Note: the PDK is modified. The flow below ran on ASAP7 with modified .lib files, in which the cells' delays, pin capacitances and power were randomly rescaled. The results are therefore not those of the original ASAP7. The other PDK files (.lef, .gds, wire RC) are unchanged.

===== src/rtl/seq_byte_fifo_supported.sv =====
// First-word-fall-through FIFO with valid/ready on both sides, occupancy output
// and a sticky flag recording any write attempted while full.
module seq_byte_fifo_supported #(
   parameter int unsigned WIDTH = 8,
   parameter int unsigned DEPTH = 4
) (
   input  logic                       clk,
   input  logic                       rst_n,
   input  logic                       in_valid,
   input  logic [WIDTH-1:0]           in_data,
   output logic                       in_ready,
   output logic                       out_valid,
   output logic [WIDTH-1:0]           out_data,
   input  logic                       out_ready,
   output logic [$clog2(DEPTH):0]     count,
   output logic                       ovf
);

   localparam int unsigned AW     = $clog2(DEPTH);
   localparam logic [AW:0] C_FULL = (AW+1)'(DEPTH);

   logic [WIDTH-1:0] r_mem [DEPTH];
   logic [AW-1:0]    r_wr_ptr;
   logic [AW-1:0]    r_rd_ptr;
   logic [AW:0]      r_count;
   logic             r_ovf;
   logic             w_push;
   logic             w_pop;

   // Handshake qualifiers come from registered occupancy only, so a full FIFO
   // never accepts a write even when the consumer pops in the same cycle.
   always_comb begin
      in_ready  = (r_count != C_FULL);
      out_valid = (r_count != '0);
      w_push    = in_valid & in_ready;
      w_pop     = out_valid & out_ready;
      out_data  = r_mem[r_rd_ptr];
      count     = r_count;
      ovf       = r_ovf;
   end

   always_ff @(posedge clk or negedge rst_n) begin
      if (!rst_n) begin
         for (int unsigned i = 0; i < DEPTH; i++) begin
            r_mem[i] <= '0;
         end
         r_wr_ptr <= '0;
         r_rd_ptr <= '0;
         r_count  <= '0;
         r_ovf    <= 1'b0;
      end else begin
         if (w_push) begin
            r_mem[r_wr_ptr] <= in_data;
            r_wr_ptr        <= r_wr_ptr + 1'b1;
         end
         if (w_pop) begin
            r_rd_ptr <= r_rd_ptr + 1'b1;
         end
         case ({w_push, w_pop})
            2'b10:   r_count <= r_count + 1'b1;
            2'b01:   r_count <= r_count - 1'b1;
            default: r_count <= r_count;
         endcase
         if (in_valid && !in_ready) begin
            r_ovf <= 1'b1;
         end
      end
   end

   always_ff @(posedge clk) begin
      if (rst_n) begin
         assert (r_count <= C_FULL);
         assert (!(w_pop && r_count == '0));
         assert (!(w_push && !w_pop && r_count == C_FULL));
      end
   end

endmodule

===== config.mk =====
export PLATFORM = asap7
export DESIGN_NAME = seq_byte_fifo_supported
export DESIGN_NICKNAME = d
export VERILOG_FILES = /design/src/rtl/seq_byte_fifo_supported.sv
export SDC_FILE = /design/constraint.sdc
export NUM_CORES = 1
export LEC_CHECK = 0
export BC_NLDM_LIB_FILES = /design/modified/asap7sc7p5t_AO_RVT_FF_nldm_211120.lib /design/modified/asap7sc7p5t_INVBUF_RVT_FF_nldm_220122.lib /design/modified/asap7sc7p5t_OA_RVT_FF_nldm_211120.lib /design/modified/asap7sc7p5t_SIMPLE_RVT_FF_nldm_211120.lib /design/modified/asap7sc7p5t_SEQ_RVT_FF_nldm_220123.lib
export BUFFER_PORTS_ARGS = -buffer_cell BUFx2_ASAP7_75t_R
export CORE_MARGIN = 1
export CORE_UTILIZATION = 35
export CORNER = BC
export DETAILED_ROUTE_END_ITERATION = 16
export PLACE_DENSITY_LB_ADDON = 0.15
export SETUP_SLACK_MARGIN = 40.0
export SKIP_CTS_REPAIR_TIMING = 1
export SLEW_MARGIN = 20
export SYNTH_ARGS = -nofsm -noshare
export SYNTH_HDL_FRONTEND = slang
export SYNTH_SLANG_ARGS = --single-unit

===== constraint.sdc =====
# times in ps, capacitances in fF
create_clock -name clk -period 190 [get_ports clk]
set_input_delay 28.5 -clock clk [delete_from_list [all_inputs] [get_ports clk]]
set_output_delay 28.5 -clock clk [all_outputs]
set_load 3 [all_outputs]

===== asap7_excerpts/config.mk =====
# Excerpt of asap7/config.mk
# A value set with ?= is a default, which the design's own settings replace.
export DONT_USE_CELLS          = *x1p*_ASAP7* *xp*_ASAP7*
export DONT_USE_CELLS          += SDF* ICG*
export PLACE_DENSITY ?= 0.60
export MIN_ROUTING_LAYER       ?= M2
export MIN_CLK_ROUTING_LAYER   ?= M4
export MAX_ROUTING_LAYER       ?= M7

===== asap7_excerpts/tech.lef =====
# Excerpt of asap7/lef/asap7_tech_1x_201209.lef
LAYER M1
  TYPE ROUTING ;
  DIRECTION VERTICAL ;
  PITCH 0.036 ;
  WIDTH 0.018 ;
END M1
LAYER M2
  TYPE ROUTING ;
  DIRECTION HORIZONTAL ;
  WIDTH 0.018 ;
  PITCH 0.045 0.036 ;
END M2
LAYER M3
  TYPE ROUTING ;
  DIRECTION VERTICAL ;
  PITCH 0.036 ;
  WIDTH 0.018 ;
END M3
LAYER M4
  TYPE ROUTING ;
  DIRECTION HORIZONTAL ;
  PITCH 0.048 ;
  WIDTH 0.024 ;
END M4
LAYER M5
  TYPE ROUTING ;
  DIRECTION VERTICAL ;
  PITCH 0.048 ;
  WIDTH 0.024 ;
END M5
LAYER M6
  TYPE ROUTING ;
  DIRECTION HORIZONTAL ;
  PITCH 0.064 ;
  WIDTH 0.032 ;
END M6
LAYER M7
  TYPE ROUTING ;
  DIRECTION VERTICAL ;
  PITCH 0.064 ;
  WIDTH 0.032 ;
  TYPE ROUTING ;
  DIRECTION VERTICAL ;
END M7
# Excerpt of asap7/lef/asap7sc7p5t_28_R_1x_220121a.lef
SITE asap7sc7p5t
  CLASS CORE ;
  SIZE 0.054 BY 0.270 ;
END asap7sc7p5t

===== asap7_excerpts/setRC.tcl =====
# Excerpt of asap7/setRC.tcl
# kohm/um and fF/um, for estimates until the routed wires are extracted.
set_layer_rc -layer M2 -resistance 4.62311E-02 -capacitance 1.84542E-01
set_layer_rc -layer M3 -resistance 3.63251E-02 -capacitance 1.53955E-01
set_layer_rc -layer M4 -resistance 2.03083E-02 -capacitance 1.89434E-01
set_layer_rc -layer M5 -resistance 1.93005E-02 -capacitance 1.71593E-01
set_layer_rc -layer M6 -resistance 1.18619E-02 -capacitance 1.76146E-01
set_layer_rc -layer M7 -resistance 1.25311E-02 -capacitance 1.47030E-01
set_wire_rc -signal -resistance 3.23151E-02 -capacitance 1.73323E-01
set_wire_rc -clock -resistance 5.13971E-02 -capacitance 1.44549E-01

===== asap7_excerpts/modified/cells.lib =====
/* modified .lib: these are not the original PDK's values */
/* An excerpt, not the whole library; the values are the modified ones that the flow read. Cells:
   for some kinds of gate, the type with the most instances after synthesis (run 1). Some cells of
   the worst setup path after layout (run 1) are included. Some of that path's arcs have their delay
   table, with only the index points near the path's slews and loads. Where several tables fit an
   arc's edges, the slowest sets its delay; tables that set no delay on this path are left out. The
   other tables are samples, cut to their first index points. All files have the units and
   conditions of the first. Everything else is left out. */
/* /design/modified/asap7sc7p5t_AO_RVT_FF_nldm_211120.lib (modified) */
library (asap7sc7p5t_AO_RVT_FF_nldm_211120) {
  delay_model : table_lookup;
  capacitive_load_unit (1,ff);
  leakage_power_unit : "1pW";
  time_unit : "1ps";
  voltage_unit : "1V";
  input_threshold_pct_fall : 50;
  input_threshold_pct_rise : 50;
  nom_voltage : 0.77;
  output_threshold_pct_fall : 50;
  output_threshold_pct_rise : 50;
  slew_lower_threshold_pct_fall : 10;
  slew_lower_threshold_pct_rise : 10;
  slew_upper_threshold_pct_fall : 90;
  slew_upper_threshold_pct_rise : 90;
  lu_table_template (delay_template_7x7_x1) {
    variable_1 : input_net_transition;
    variable_2 : total_output_net_capacitance;
  }
  power_lut_template (power_template_7x7_x1) {
    variable_1 : input_transition_time;
    variable_2 : total_output_net_capacitance;
  }
  cell (AO21x1_ASAP7_75t_R) {
    area : 0.08748;
    leakage_power () {
      value : 113.181;
    }
    pin (Y) {
      direction : output;
      function : "(A1 * A2) + (B)";
      max_capacitance : 46.08;
      internal_power () {
        related_pin : "B";
        when : "(!A1 * !A2)";
        rise_power (power_template_7x7_x1) {
          index_1 ("5, 10");
          index_2 ("0.72, 1.44, 2.88");
          values ( \
            "0.200546, 0.209981, 0.218163", \
            "0.190917, 0.19868, 0.207149" \
          );
        }
      }
    }
    pin (A1) {
      direction : input;
      capacitance : 0.601408;
      rise_capacitance : 0.601408;
      fall_capacitance : 0.593249;
    }
    pin (A2) {
      direction : input;
      capacitance : 0.615148;
      rise_capacitance : 0.615148;
      fall_capacitance : 0.614981;
    }
    pin (B) {
      direction : input;
      capacitance : 0.615429;
      rise_capacitance : 0.608013;
      fall_capacitance : 0.615429;
    }
  }
  cell (AO21x2_ASAP7_75t_R) {
    area : 0.10206;
    pin (Y) {
      direction : output;
      function : "(A1 * A2) + (B)";
      max_capacitance : 92.16;
      timing () {
        related_pin : "A2";
        timing_sense : positive_unate;
        timing_type : combinational;
        cell_rise (delay_template_7x7_x1) {
          index_1 ("5, 10, 20");
          index_2 ("1.44, 2.88");
          values ( \
            "11.4534, 13.379", \
            "12.5975, 14.4927", \
            "14.5752, 16.4906" \
          );
        }
      }
    }
    pin (A1) {
      direction : input;
      capacitance : 0.601046;
      rise_capacitance : 0.601046;
      fall_capacitance : 0.59452;
    }
    pin (A2) {
      direction : input;
      capacitance : 0.616491;
      rise_capacitance : 0.616418;
      fall_capacitance : 0.616491;
    }
    pin (B) {
      direction : input;
      capacitance : 0.616737;
      rise_capacitance : 0.609758;
      fall_capacitance : 0.616737;
    }
  }
  cell (AOI21x1_ASAP7_75t_R) {
    area : 0.11664;
    pin (Y) {
      direction : output;
      function : "(!A1 * !B) + (!A2 * !B)";
      max_capacitance : 23.04;
      timing () {
        related_pin : "B";
        timing_sense : negative_unate;
        timing_type : combinational;
        when : "(A1 * !A2)";
        cell_rise (delay_template_7x7_x1) {
          index_1 ("5, 10");
          index_2 ("0.36, 0.72, 1.44");
          values ( \
            "5.0025, 5.75643, 7.19742", \
            "6.11802, 6.87389, 8.33158" \
          );
        }
      }
    }
    pin (A1) {
      direction : input;
      capacitance : 1.2026;
      rise_capacitance : 1.18658;
      fall_capacitance : 1.2026;
    }
    pin (A2) {
      direction : input;
      capacitance : 1.05708;
      rise_capacitance : 1.05617;
      fall_capacitance : 1.05708;
    }
    pin (B) {
      direction : input;
      capacitance : 1.20437;
      rise_capacitance : 1.20437;
      fall_capacitance : 1.20196;
    }
  }
}
/* /design/modified/asap7sc7p5t_INVBUF_RVT_FF_nldm_220122.lib (modified) */
library (asap7sc7p5t_INVBUF_RVT_FF_nldm_211120) {
  lu_table_template (delay_template_7x7_x1) {
    variable_1 : input_net_transition;
    variable_2 : total_output_net_capacitance;
  }
  cell (BUFx2_ASAP7_75t_R) {
    area : 0.0729;
    pin (Y) {
      direction : output;
      function : "A";
      max_capacitance : 92.16;
      timing () {
        related_pin : "A";
        timing_sense : positive_unate;
        timing_type : combinational;
        cell_rise (delay_template_7x7_x1) {
          index_1 ("5, 10, 20");
          index_2 ("2.88, 5.76, 11.52");
          values ( \
            "17.872, 22.7113, 31.8681", \
            "19.6846, 24.5269, 33.682", \
            "22.8922, 27.7222, 36.8761" \
          );
        }
      }
    }
    pin (A) {
      direction : input;
      capacitance : 0.727073;
      rise_capacitance : 0.727073;
      fall_capacitance : 0.72665;
    }
  }
  cell (BUFx6f_ASAP7_75t_R) {
    area : 0.1458;
    leakage_power () {
      value : 704.511;
    }
    pin (Y) {
      direction : output;
      function : "A";
      max_capacitance : 184.32;
      timing () {
        related_pin : "A";
        timing_sense : positive_unate;
        timing_type : combinational;
        cell_fall (delay_template_7x7_x1) {
          index_1 ("20, 40");
          index_2 ("11.52, 23.04");
          values ( \
            "24.5381, 30.2604", \
            "30.0027, 35.8484" \
          );
        }
      }
    }
    pin (A) {
      direction : input;
      capacitance : 1.67978;
      rise_capacitance : 1.67978;
      fall_capacitance : 1.67532;
    }
  }
  cell (INVx1_ASAP7_75t_R) {
    area : 0.04374;
    leakage_power () {
      value : 47.6197;
    }
    pin (Y) {
      direction : output;
      function : "!A";
      max_capacitance : 46.08;
      timing () {
        related_pin : "A";
        timing_sense : negative_unate;
        timing_type : combinational;
        cell_rise (delay_template_7x7_x1) {
          index_1 ("5, 10, 20");
          index_2 ("0.72, 1.44, 2.88");
          values ( \
            "3.80956, 5.2581, 8.09456", \
            "4.89367, 6.49158, 9.31527", \
            "6.42789, 8.5504, 11.895" \
          );
        }
      }
    }
    pin (A) {
      direction : input;
      capacitance : 0.622182;
      rise_capacitance : 0.622147;
      fall_capacitance : 0.622182;
    }
  }
}
/* /design/modified/asap7sc7p5t_OA_RVT_FF_nldm_211120.lib (modified) */
library (asap7sc7p5t_OA_RVT_FF_nldm_211120) {
  lu_table_template (delay_template_7x7_x1) {
    variable_1 : input_net_transition;
    variable_2 : total_output_net_capacitance;
  }
  cell (OA21x2_ASAP7_75t_R) {
    area : 0.10206;
    leakage_power () {
      value : 179.957;
    }
    pin (Y) {
      direction : output;
      function : "(A1 * B) + (A2 * B)";
      max_capacitance : 92.16;
      timing () {
        related_pin : "A1";
        timing_sense : positive_unate;
        timing_type : combinational;
        cell_rise (delay_template_7x7_x1) {
          index_1 ("5, 10");
          index_2 ("1.44, 2.88, 5.76");
          values ( \
            "13.0975, 15.2166, 18.8466", \
            "14.3213, 16.441, 20.0681" \
          );
        }
      }
    }
    pin (A1) {
      direction : input;
      capacitance : 0.568888;
      rise_capacitance : 0.56131;
      fall_capacitance : 0.568888;
    }
    pin (A2) {
      direction : input;
      capacitance : 0.596611;
      rise_capacitance : 0.596611;
      fall_capacitance : 0.596547;
    }
    pin (B) {
      direction : input;
      capacitance : 0.585415;
      rise_capacitance : 0.585415;
      fall_capacitance : 0.578912;
    }
  }
}
/* /design/modified/asap7sc7p5t_SIMPLE_RVT_FF_nldm_211120.lib (modified) */
library (asap7sc7p5t_SIMPLE_RVT_FF_nldm_250407) {
  lu_table_template (delay_template_7x7) {
    variable_1 : input_net_transition;
    variable_2 : total_output_net_capacitance;
  }
  power_lut_template (power_template_7x7) {
    variable_1 : input_transition_time;
    variable_2 : total_output_net_capacitance;
  }
  cell (AND2x2_ASAP7_75t_R) {
    area : 0.08748;
    pin (Y) {
      direction : output;
      function : "(A * B)";
      max_capacitance : 92.16;
      timing () {
        related_pin : "A";
        timing_sense : positive_unate;
        timing_type : combinational;
        cell_fall (delay_template_7x7) {
          index_1 ("10, 20");
          index_2 ("1.44, 2.88");
          values ( \
            "21.2718, 24.1825", \
            "25.5623, 28.4743" \
          );
        }
      }
    }
    pin (A) {
      direction : input;
      capacitance : 0.576838;
      rise_capacitance : 0.576838;
      fall_capacitance : 0.565321;
    }
    pin (B) {
      direction : input;
      capacitance : 0.588551;
      rise_capacitance : 0.587662;
      fall_capacitance : 0.588551;
    }
  }
  cell (AND3x1_ASAP7_75t_R) {
    area : 0.08748;
    cell_leakage_power : 163.14;
    leakage_power () {
      value : 163.14;
    }
    pin (Y) {
      direction : output;
      function : "(A * B * C)";
      max_capacitance : 46.08;
    }
    pin (A) {
      direction : input;
      capacitance : 0.666388;
      rise_capacitance : 0.66547;
      fall_capacitance : 0.666388;
    }
    pin (B) {
      direction : input;
      capacitance : 0.624696;
      rise_capacitance : 0.624696;
      fall_capacitance : 0.613302;
    }
    pin (C) {
      direction : input;
      capacitance : 0.658325;
      rise_capacitance : 0.658325;
      fall_capacitance : 0.646148;
    }
  }
  cell (NAND2x1_ASAP7_75t_R) {
    area : 0.08748;
    cell_leakage_power : 143.125;
    leakage_power () {
      value : 143.125;
    }
    pin (Y) {
      direction : output;
      function : "(!A) + (!B)";
      max_capacitance : 46.08;
      timing () {
        related_pin : "A";
        timing_sense : negative_unate;
        timing_type : combinational;
        cell_rise (delay_template_7x7) {
          index_1 ("5, 10, 20");
          index_2 ("0.72, 1.44, 2.88");
          values ( \
            "8.91818, 11.2208, 15.6967", \
            "10.8031, 13.1194, 17.6258", \
            "14.1384, 16.8945, 21.5786" \
          );
        }
      }
      internal_power () {
        related_pin : "B";
        rise_power (power_template_7x7) {
          index_1 ("5, 10, 20");
          index_2 ("0.72, 1.44");
          values ( \
            "0.378128, 0.413417", \
            "0.344875, 0.375492", \
            "0.333119, 0.351435" \
          );
        }
      }
    }
    pin (A) {
      direction : input;
      capacitance : 1.25162;
      rise_capacitance : 1.25162;
      fall_capacitance : 1.21256;
    }
    pin (B) {
      direction : input;
      capacitance : 1.25344;
      rise_capacitance : 1.25157;
      fall_capacitance : 1.25344;
    }
  }
  cell (NOR2x1_ASAP7_75t_R) {
    area : 0.08748;
    cell_leakage_power : 66.9744;
    leakage_power () {
      value : 66.9744;
    }
    pin (Y) {
      direction : output;
      function : "(!A * !B)";
      max_capacitance : 46.08;
      timing () {
        related_pin : "A";
        timing_sense : negative_unate;
        timing_type : combinational;
        cell_rise (delay_template_7x7) {
          index_1 ("5, 10");
          index_2 ("0.72, 1.44, 2.88");
          values ( \
            "8.44325, 10.794, 15.3917", \
            "9.95984, 12.3856, 17.0063" \
          );
        }
      }
    }
    pin (A) {
      direction : input;
      capacitance : 1.13302;
      rise_capacitance : 1.09486;
      fall_capacitance : 1.13302;
    }
    pin (B) {
      direction : input;
      capacitance : 1.14836;
      rise_capacitance : 1.14836;
      fall_capacitance : 1.14632;
    }
  }
  cell (OR3x1_ASAP7_75t_R) {
    area : 0.08748;
    cell_leakage_power : 192.21;
    leakage_power () {
      value : 192.21;
    }
    pin (Y) {
      direction : output;
      function : "(A) + (B) + (C)";
      max_capacitance : 46.08;
      timing () {
        related_pin : "A";
        timing_sense : positive_unate;
        timing_type : combinational;
        cell_rise (delay_template_7x7) {
          index_1 ("5, 10, 20");
          index_2 ("0.72, 1.44, 2.88");
          values ( \
            "9.68596, 11.7041, 15.4868", \
            "11.0504, 13.0711, 16.8611", \
            "12.9142, 14.964, 18.8059" \
          );
        }
      }
    }
    pin (A) {
      direction : input;
      capacitance : 0.529493;
      rise_capacitance : 0.529493;
      fall_capacitance : 0.528498;
    }
    pin (B) {
      direction : input;
      capacitance : 0.496681;
      rise_capacitance : 0.487183;
      fall_capacitance : 0.496681;
    }
    pin (C) {
      direction : input;
      capacitance : 0.523477;
      rise_capacitance : 0.512862;
      fall_capacitance : 0.523477;
    }
  }
  cell (TIEHIx1_ASAP7_75t_R) {
    area : 0.04374;
    cell_leakage_power : 1.53943;
    leakage_power () {
      value : 1.53943;
    }
    pin (H) {
      direction : output;
      function : "1";
    }
  }
  cell (XNOR2x2_ASAP7_75t_R) {
    area : 0.16038;
    cell_leakage_power : 287.119;
    leakage_power () {
      value : 287.119;
    }
    pin (Y) {
      direction : output;
      function : "(A * B) + (!A * !B)";
      max_capacitance : 92.16;
      timing () {
        related_pin : "A";
        timing_sense : non_unate;
        timing_type : combinational;
        cell_rise (delay_template_7x7) {
          index_1 ("5, 10, 20");
          index_2 ("1.44, 2.88, 5.76");
          values ( \
            "17.0029, 18.8622, 22.2003", \
            "17.9504, 19.8141, 23.1488", \
            "19.6086, 21.4699, 24.8132" \
          );
        }
      }
    }
    pin (A) {
      direction : input;
      capacitance : 0.984838;
      rise_capacitance : 0.979005;
      fall_capacitance : 0.984838;
    }
    pin (B) {
      direction : input;
      capacitance : 0.923049;
      rise_capacitance : 0.923049;
      fall_capacitance : 0.835577;
    }
  }
}
/* /design/modified/asap7sc7p5t_SEQ_RVT_FF_nldm_220123.lib (modified) */
library (asap7sc7p5t_SEQ_RVT_FF_nldm_220123) {
  lu_table_template (delay_template_7x7) {
    variable_1 : input_net_transition;
    variable_2 : total_output_net_capacitance;
  }
  power_lut_template (passive_power_template_7x1) {
    variable_1 : input_transition_time;
  }
  cell (DFFASRHQNx1_ASAP7_75t_R) {
    area : 0.37908;
    leakage_power () {
      value : 423.29;
    }
    pin (QN) {
      direction : output;
      function : "IQN";
      max_capacitance : 46.08;
      timing () {
        related_pin : "CLK";
        timing_sense : non_unate;
        timing_type : rising_edge;
        cell_fall (delay_template_7x7) {
          index_1 ("10, 20, 40");
          index_2 ("1.44, 2.88, 5.76");
          values ( \
            "42.3977, 48.7774, 58.5041", \
            "45.2216, 51.6101, 61.3373", \
            "49.4099, 55.7891, 65.5242" \
          );
        }
      }
    }
    pin (CLK) {
      direction : input;
      capacitance : 0.49812;
      rise_capacitance : 0.49812;
      fall_capacitance : 0.497928;
      internal_power () {
        when : "(!D * !RESETN * !SETN * !QN)";
        rise_power (passive_power_template_7x1) {
          index_1 ("5, 10");
          values ( \
            "0.411435, 0.405482" \
          );
        }
      }
    }
    pin (D) {
      direction : input;
      capacitance : 0.617195;
      rise_capacitance : 0.617195;
      fall_capacitance : 0.614306;
    }
    pin (RESETN) {
      direction : input;
      capacitance : 0.79488;
      rise_capacitance : 0.79488;
      fall_capacitance : 0.7923;
    }
    pin (SETN) {
      direction : input;
      capacitance : 1.15282;
      rise_capacitance : 1.15049;
      fall_capacitance : 1.15282;
    }
    ff (IQN,IQNN) {
      clear : "!SETN";
      clocked_on : "CLK";
      next_state : "!D";
      preset : "!RESETN";
    }
  }
}

# results with the modified .lib
# Use of the excerpt's cells after synthesis (run 1)
[synth_cell_usage] cell_type="DFFASRHQNx1" count=40 area_um2=15.163
[synth_cell_usage] cell_type="NAND2x1" count=30 area_um2=2.624
[synth_cell_usage] cell_type="AO21x1" count=27 area_um2=2.362
[synth_cell_usage] cell_type="OA21x2" count=17 area_um2=1.735
[synth_cell_usage] cell_type="INVx1" count=16 area_um2=0.700
[synth_cell_usage] cell_type="AND3x1" count=12 area_um2=1.050
[synth_cell_usage] cell_type="NOR2x1" count=10 area_um2=0.875
[synth_cell_usage] cell_type="AOI21x1" count=9 area_um2=1.050
[synth_cell_usage] cell_type="AND2x2" count=9 area_um2=0.787
[synth_cell_usage] cell_type="BUFx6f" count=5 area_um2=0.729
[synth_cell_usage] cell_type="XNOR2x2" count=4 area_um2=0.642
[synth_cell_usage] cell_type="OR3x1" count=4 area_um2=0.350
[synth_cell_usage] cell_type="BUFx2" count=2 area_um2=0.146
[synth_cell_usage] cell_type="TIEHIx1" count=1 area_um2=0.044
[synth_cell_usage] cell_type="other types (8)" count=20 area_um2=2.435
[synth_cell_usage] cell_type="all cells" count=206 area_um2=30.691

# Cell delays on the worst setup path of the routed design (run 1)
# With extracted wires. A load is pins plus wire; the timer also models wire resistance, so a delay can differ from the table's value at that load.
[layout_launch] kind="register -> output" launch_clock_arrival_ps=48.3
[layout_arcs] cell_type="DFFASRHQNx1" arc="CLK to QN" edge_in_out="rise to fall" wire_delay_in_ps=0.0 in_slew_ps=31.8 load_fF=5.10 cell_delay_ps=61.4
[layout_arcs] cell_type="BUFx6f" arc="A to Y" edge_in_out="fall to fall" wire_delay_in_ps=0.4 in_slew_ps=39.7 load_fF=11.77 cell_delay_ps=29.4
[layout_arcs] cell_type="AND2x2" arc="A to Y" edge_in_out="fall to fall" wire_delay_in_ps=1.5 in_slew_ps=18.4 load_fF=1.37 cell_delay_ps=24.7
[layout_arcs] cell_type="AOI21x1" arc="B to Y" edge_in_out="fall to rise" wire_delay_in_ps=0.1 in_slew_ps=9.4 load_fF=0.66 cell_delay_ps=6.6
[layout_arcs] cell_type="AO21x2" arc="A2 to Y" edge_in_out="rise to rise" wire_delay_in_ps=0.0 in_slew_ps=12.0 load_fF=0.77 cell_delay_ps=12.1
[layout_arcs] cell_type="BUFx2" arc="A to Y" edge_in_out="rise to rise" wire_delay_in_ps=0.1 in_slew_ps=5.4 load_fF=3.27 cell_delay_ps=18.5
[layout_capture] t_arrival_ps=203.4 required_time_ps=161.5 setup_slack_ps=-41.9

# results with the modified .lib
==> impl_metrics.ini, run 1 <==
[die]
die_area_um2 = 129
die_height_um = 11.4
num_rows = 34
coreArea_um2 = 85.3
die_w_um = 11.4
start_util = 0.360
ios = 26

[sta]
slew_violations = 0
fin_setup_tns_ps = -327
rsz0062_at_grt = true
hold_viol = 0
min_period_over_period = 1.22
finClkSkew_ps = 4.27
relSlewSlack = 0.464
timing.final.ws_setup_ps = -41.9
worstMarginPinSlew_ps = 171
hold_ws_ps = 1.12
setup_viol = 10
fmaxAchievable_mhz = 4310
period_needed_ps = 232

[logic_synthesis]
syn_area_per_cell_um2 = 0.149
ys_seq_area_frac = 0.494
synth_top_area_cell = DFFASRHQNx1
ys_seq_elements = 40
yosysMostFrequentCell = DFFASRHQNx1
ys_top_cells_by_area = DFFASRHQNx1, NAND2x1, AO21x1
synth_fa_ha_area_frac = 0
yosys-top-cells-count = DFFASRHQNx1, NAND2x1, AO21x1
synth_compound_area_frac = 0.225
synth_comb_area_leader = compound AO/OA/AOI/OAI gates
ys.flop_type = DFFASRHQNx1
synthArstFlopShare = 1.00
netlist_area_um2 = 30.7
synth-simple-area-share = 0.195
post_synth_num_cell_types = 22
synth_top_cell_area_share = 0.494
netlist_instances = 206
synth-xor-area-share = 0.0261
yosysWarnings = 1

[placed_design]
hpwlAfterDp_um = 379
dp.cells = 333
io_buffer_count = 25
gp_congestion = 0.524

[layout]
final_util = 0.469
n_fill_cell = 472
nets = 310
areaGrowthSynthToFinish_pct = 30.3
area.sequential_um2 = 15.2
layout-drive-gt1-share = 0.405
multi_input_area_um2 = 14.9
diodes = 0
final_cells = 367

[global_routing]
grt_overflow = 0
grt_usage = 0.0581
grt_max_degree = 41
grt_pass1_wl_um = 928
first_global_vias = 1931

[power_and_ir_drop]
power.leakage_nw = 43.7
pwr-share-clk = 0.073
intPower_w = 0.00159
p_comb_frac = 0.586
peakVddDrop_uv = 12900
seqPwrFrac = 0.340
p_switching_w = 0.000787
p_sw_frac = 0.331
p_per_area_nw_per_um2 = 59500

[drt]
drt-total-wl_um = 660
routed_via_density = 6.15
detail_route.first_pass.iterations = 3
ant_nets = 0
remaining_drc_errors = 0
drt_iter0_drc = 54
wl_per_cell_um = 1.80
vias = 2257

[status]
violations = negative setup slack
outcome = finished, violations left

[cts]
cts.htree.levels = 2
path_clk_slew_ps = 32
clock_latency_ps = 49
cts_root_buf = BUFx2
cts_tree = done
clkSinkCount = 40
clockBufferDepth = 2
numCtsBuffers = 5

[setup_path]
r2r_slack_ps = 5
reg2reg_to = r_rd_ptr[1]
crit_end = out_data[2]
cp_data_required_time_ps = 162
crit_start = r_rd_ptr[0]
r2r_start = count[1]
arrival_ps = 203
cp-start-kind = flop
rr_worst_depth = 5
path_class = reg -> out
crit_fanout = 12
end_kind = output port

[worst_hold_path]
hp-class = in -> async

[flow_run]
max_cap_violations = 0
==> final cells by class <==
type                    instances  area share
clock buffers                   6      0.0120
repair buffers                 52       0.119
inverters                      17      0.0204
multi-input cells             142       0.373
well taps                      68      0.0496
flip-flops and latches         40       0.379
tie cells                      40      0.0438
clock inverters                 2     0.00219
==> worst max-delay path: stages, from the launching register on <==
cell and delay, ps:
DFFASRHQNx1 61, BUFx6f 29, AND2x2 25, AOI21x1 7, AO21x2 12, BUFx2 19
==> worst min path at each step <==
stage	cells after the start	endpoint	slack (ps)	start
after CTS	2	r_mem[0]	-9	in_data[0]
after global placement	1	ovf	36	ovf
final	1	count[1]	1	rst_n
after detailed placement	1	ovf	36	ovf
after floorplan	0	count[0]	11	rst_n
after global routing	3	r_mem[1]	4	in_data[1]
==> flip-flops by register name, indices dropped and copies added, names as in the netlist <==
| register | flops |
|---|---|
| r_rd_ptr | 2 |
| ovf | 1 |
| r_wr_ptr | 2 |
| count | 3 |
| r_mem | 32 |
==> kinds of logic (layout without fill, tap and decap cells) <==
logic type,count (synthesis),in the layout
DFF,40,40
AOI/OAI and AO/OA,67,70
xor gates and xnor gates,5,5
buffers and inverters,26,77
other,1,40
and+or+nand+nor,67,67
==> per-layer routing <==
metal,global-route usage,wire length [um]
M3,0.113,319
M7,0,0
M5,0.0172,18
M4,0.0204,41
M6,0,0
M2,0.134,281
==> cell usage in the layout (no fill, tap or decap), types with 4 or more instances in the layout <==
| cell | instances |
|---|---|
| AO21x2 | 6 |
| TIEHIx1 | 40 |
| AOI21x1 | 9 |
| BUFx2 | 30 |
| BUFx6f | 10 |
| AO21x1 | 21 |
| NOR2x1 | 10 |
| AND3x1 | 12 |
| AND2x4 | 7 |
| NAND2x2 | 7 |
| BUFx3 | 17 |
| OA211x2 | 13 |
| XNOR2x2 | 4 |
| OR3x1 | 4 |
| DFFASRHQNx1 | 40 |
| NAND2x1 | 24 |
| OA21x2 | 17 |
| INVx1 | 16 |
==> power groups by stage <==
stage / combinational, W / sequential [W] / clock, W
floorplan: 0.00100 / 0.000798 / 0
global placement: 0.00115 / 0.000816 / 0
detailed placement: 0.00115 / 0.000816 / 0
CTS: 0.00115 / 0.000803 / 0.000177
global route: 0.00145 / 0.000821 / 0.000186
finish: 0.00139 / 0.000809 / 0.000175
==> stage by stage <==
| stage | instance area (um^2) | worst slack, ps | total power, W |
|---|---|---|---|
| 2_1_floorplan | 32.8 | 13.5 | 0.00180 |
| 3_3_place_gp | 35.8 | 15.2 | 0.00197 |
| 3_5_place_dp | 35.8 | 13.8 | 0.00197 |
| 4_1_cts | 36.4 | -44.6 | 0.00213 |
| 5_1_grt | 40.0 | -49.4 | 0.00245 |
| 6_report | 40.0 | -41.9 | 0.00238 |
Power figures use the tool's default switching activity.
==> run 2: changes to the inputs <==
--- a/config.mk
+++ b/config.mk
@@ -10,6 +10,7 @@
 export CORE_MARGIN = 1
 export CORE_UTILIZATION = 35
 export CORNER = BC
+export CTS_CLUSTER_DIAMETER = 8
 export DETAILED_ROUTE_END_ITERATION = 16
 export PLACE_DENSITY_LB_ADDON = 0.15
 export SETUP_SLACK_MARGIN = 40.0
==> constraint.sdc (replaced) <==
# times in ps, capacitances in fF
create_clock -name clk -period 210 [get_ports clk]
set_input_delay 31.5 -clock clk [delete_from_list [all_inputs] [get_ports clk]]
set_output_delay 31.5 -clock clk [all_outputs]
set_load 3 [all_outputs]
# results with the modified .lib
==> run 2 against run 1 <==
  * The run still ends with negative setup slack unresolved
  * Die area is the same
  * Largest cell class unchanged
  * Clock power shrank 9.7%
  * Total power shrank 15%
  * Sequential power decreased by 10%
  * Non-clock buffer count decreased by 8
  * Via count fell by 4.0%
  * Final area down 3.7%
  * First-iteration DRC count grew 7.4%
  * Critical path depth unchanged
  * Largest power group unchanged
==> impl_metrics.ini, run 2 (synthesized netlist as in run 1, its figures left out) <==
[status]
outcome = finished, violations left
violations = negative setup slack

[sta]
finClkSkew_ps = 3.33
timing.final.ws_setup_ps = -20.9
fmaxAchievable_mhz = 4330
relSlewSlack = 0.515
rsz0062_at_grt = true
worstMarginPinSlew_ps = 155
hold_viol = 0
period_needed_ps = 231
fin_setup_tns_ps = -145
setup_viol = 10
slew_violations = 0
min_period_over_period = 1.10

[cts]
clockBufferDepth = 2
clock_latency_ps = 48
cts.htree.levels = 2
cts_root_buf = BUFx2
clkSinkCount = 40
numCtsBuffers = 5
path_clk_slew_ps = 29
cts_tree = done

[layout]
multi_input_area_um2 = 14.6
areaGrowthSynthToFinish_pct = 25.5
diodes = 0
largest_register = r_mem
largest_reg_flops = 32
layout_common_cells = DFFASRHQNx1, TIEHIx1, BUFx2
n_fill_cell = 473
nets = 302
area.sequential_um2 = 15.2
layout-drive-gt1-share = 0.361

[setup_path]
cp_data_required_time_ps = 179
path_class = reg -> out
path_cells = BUFx3, AND2x2, AOI21x1, AO21x1, BUFx2
arrival_ps = 199
slowest_delay_ps = 55
cp-start-kind = flop
path_delay_family = flip-flops
end_kind = output port
crit_fanout = 9
r2r_slack_ps = 14
path_buf_inv = 2
cp_slowest_cell = DFFASRHQNx1

[flow_run]
max_cap_violations = 0

[power_and_ir_drop]
p_per_area_nw_per_um2 = 52500
power.total_w = 0.00202
peakVddDrop_uv = 9940
power.leakage_nw = 39.5

[drt]
detail_route.first_pass.iterations = 3
vias = 2166
ant_nets = 0
drt_iter0_drc = 58
drt-total-wl_um = 676
remaining_drc_errors = 0
wl_per_cell_um = 1.88
routed_via_density = 6.03

[placed_design]
gp_congestion = 0.516
io_buffer_count = 25
hpwlAfterDp_um = 376

[die]
coreArea_um2 = 85.3
die_height_um = 11.4
die_w_um = 11.4
num_rows = 34
die_area_um2 = 129
ios = 26
start_util = 0.360

[global_routing]
first_global_vias = 1811
grt_max_degree = 41
grt_pass1_wl_um = 901
grt_usage = 0.0571
grt_overflow = 0

[worst_hold_path]
hp-class = in -> reg
[run 2: cell types whose count changed in the layout (fill, tap and decap cells not counted), moves of 3 or more]
cell,change
AND2x2,+4
AND2x4,-4
AO21x1,+6
AO21x2,-6
BUFx2,+3
BUFx3,-6
BUFx6f,-6
[run 2: worst paths after layout]
kind / start / to / cells past startpoint
min in group asynchronous: rst_n / r_mem[0] / 1
setup reg to reg: count[1] / r_rd_ptr[1] / 5
hold / removal: out_ready / r_rd_ptr[0] / 3
setup / recovery: r_rd_ptr[0] / out_data[1] / 5
hold reg to reg: ovf / ovf / 1
max in group asynchronous: rst_n / count[1] / 1
[run 2: area by class of cell]
type / instances / area share
Tie cell: 40 / 0.0454
Sequential cell: 40 / 0.394
Tap cell: 68 / 0.0515
Clock buffer: 6 / 0.0125
Inverter: 17 / 0.0204
Multi-Input combinational cell: 142 / 0.378
Timing Repair Buffer: 44 / 0.0962
Clock inverter: 2 / 0.00227
[run 2: tightest hold or removal path, stage by stage]
cell and delay (ps):
BUFx2 19, AOI21x1 7, NOR2x1 10
[run 2: where the power goes]
part / total [W] / switching [W] / internal, W
Clock: 0.000158 / 0.0000942 / 0.0000633
Sequential: 0.000728 / 0.000134 / 0.000595
Combinational: 0.00114 / 0.000464 / 0.000671
[run 2: layer usage]
metal | vias to the layer above | wire length [um] | GRT usage
M3 | 91 | 342 | 0.112
M7 | - | 0 | 0
M2 | 1224 | 260 | 0.129
M5 | 0 | 20 | 0.0205
M1 | 822 | - | -
M4 | 29 | 52 | 0.0182
M6 | 0 | 0 | 0
[run 2: per-stage QoR]
step,cells,hold slack [ps],util,setup slack (ps),instance area (um^2)
CTS,339,-5.74,0.421,-26.0,35.9
global placement,331,35.7,0.414,31.5,35.3
global route,359,-0.0770,0.452,-30.1,38.5
finish,359,4.17,0.452,-20.9,38.5
floorplan,245,14.4,-,33.1,32.4
detailed placement,331,36.0,0.414,32.0,35.3
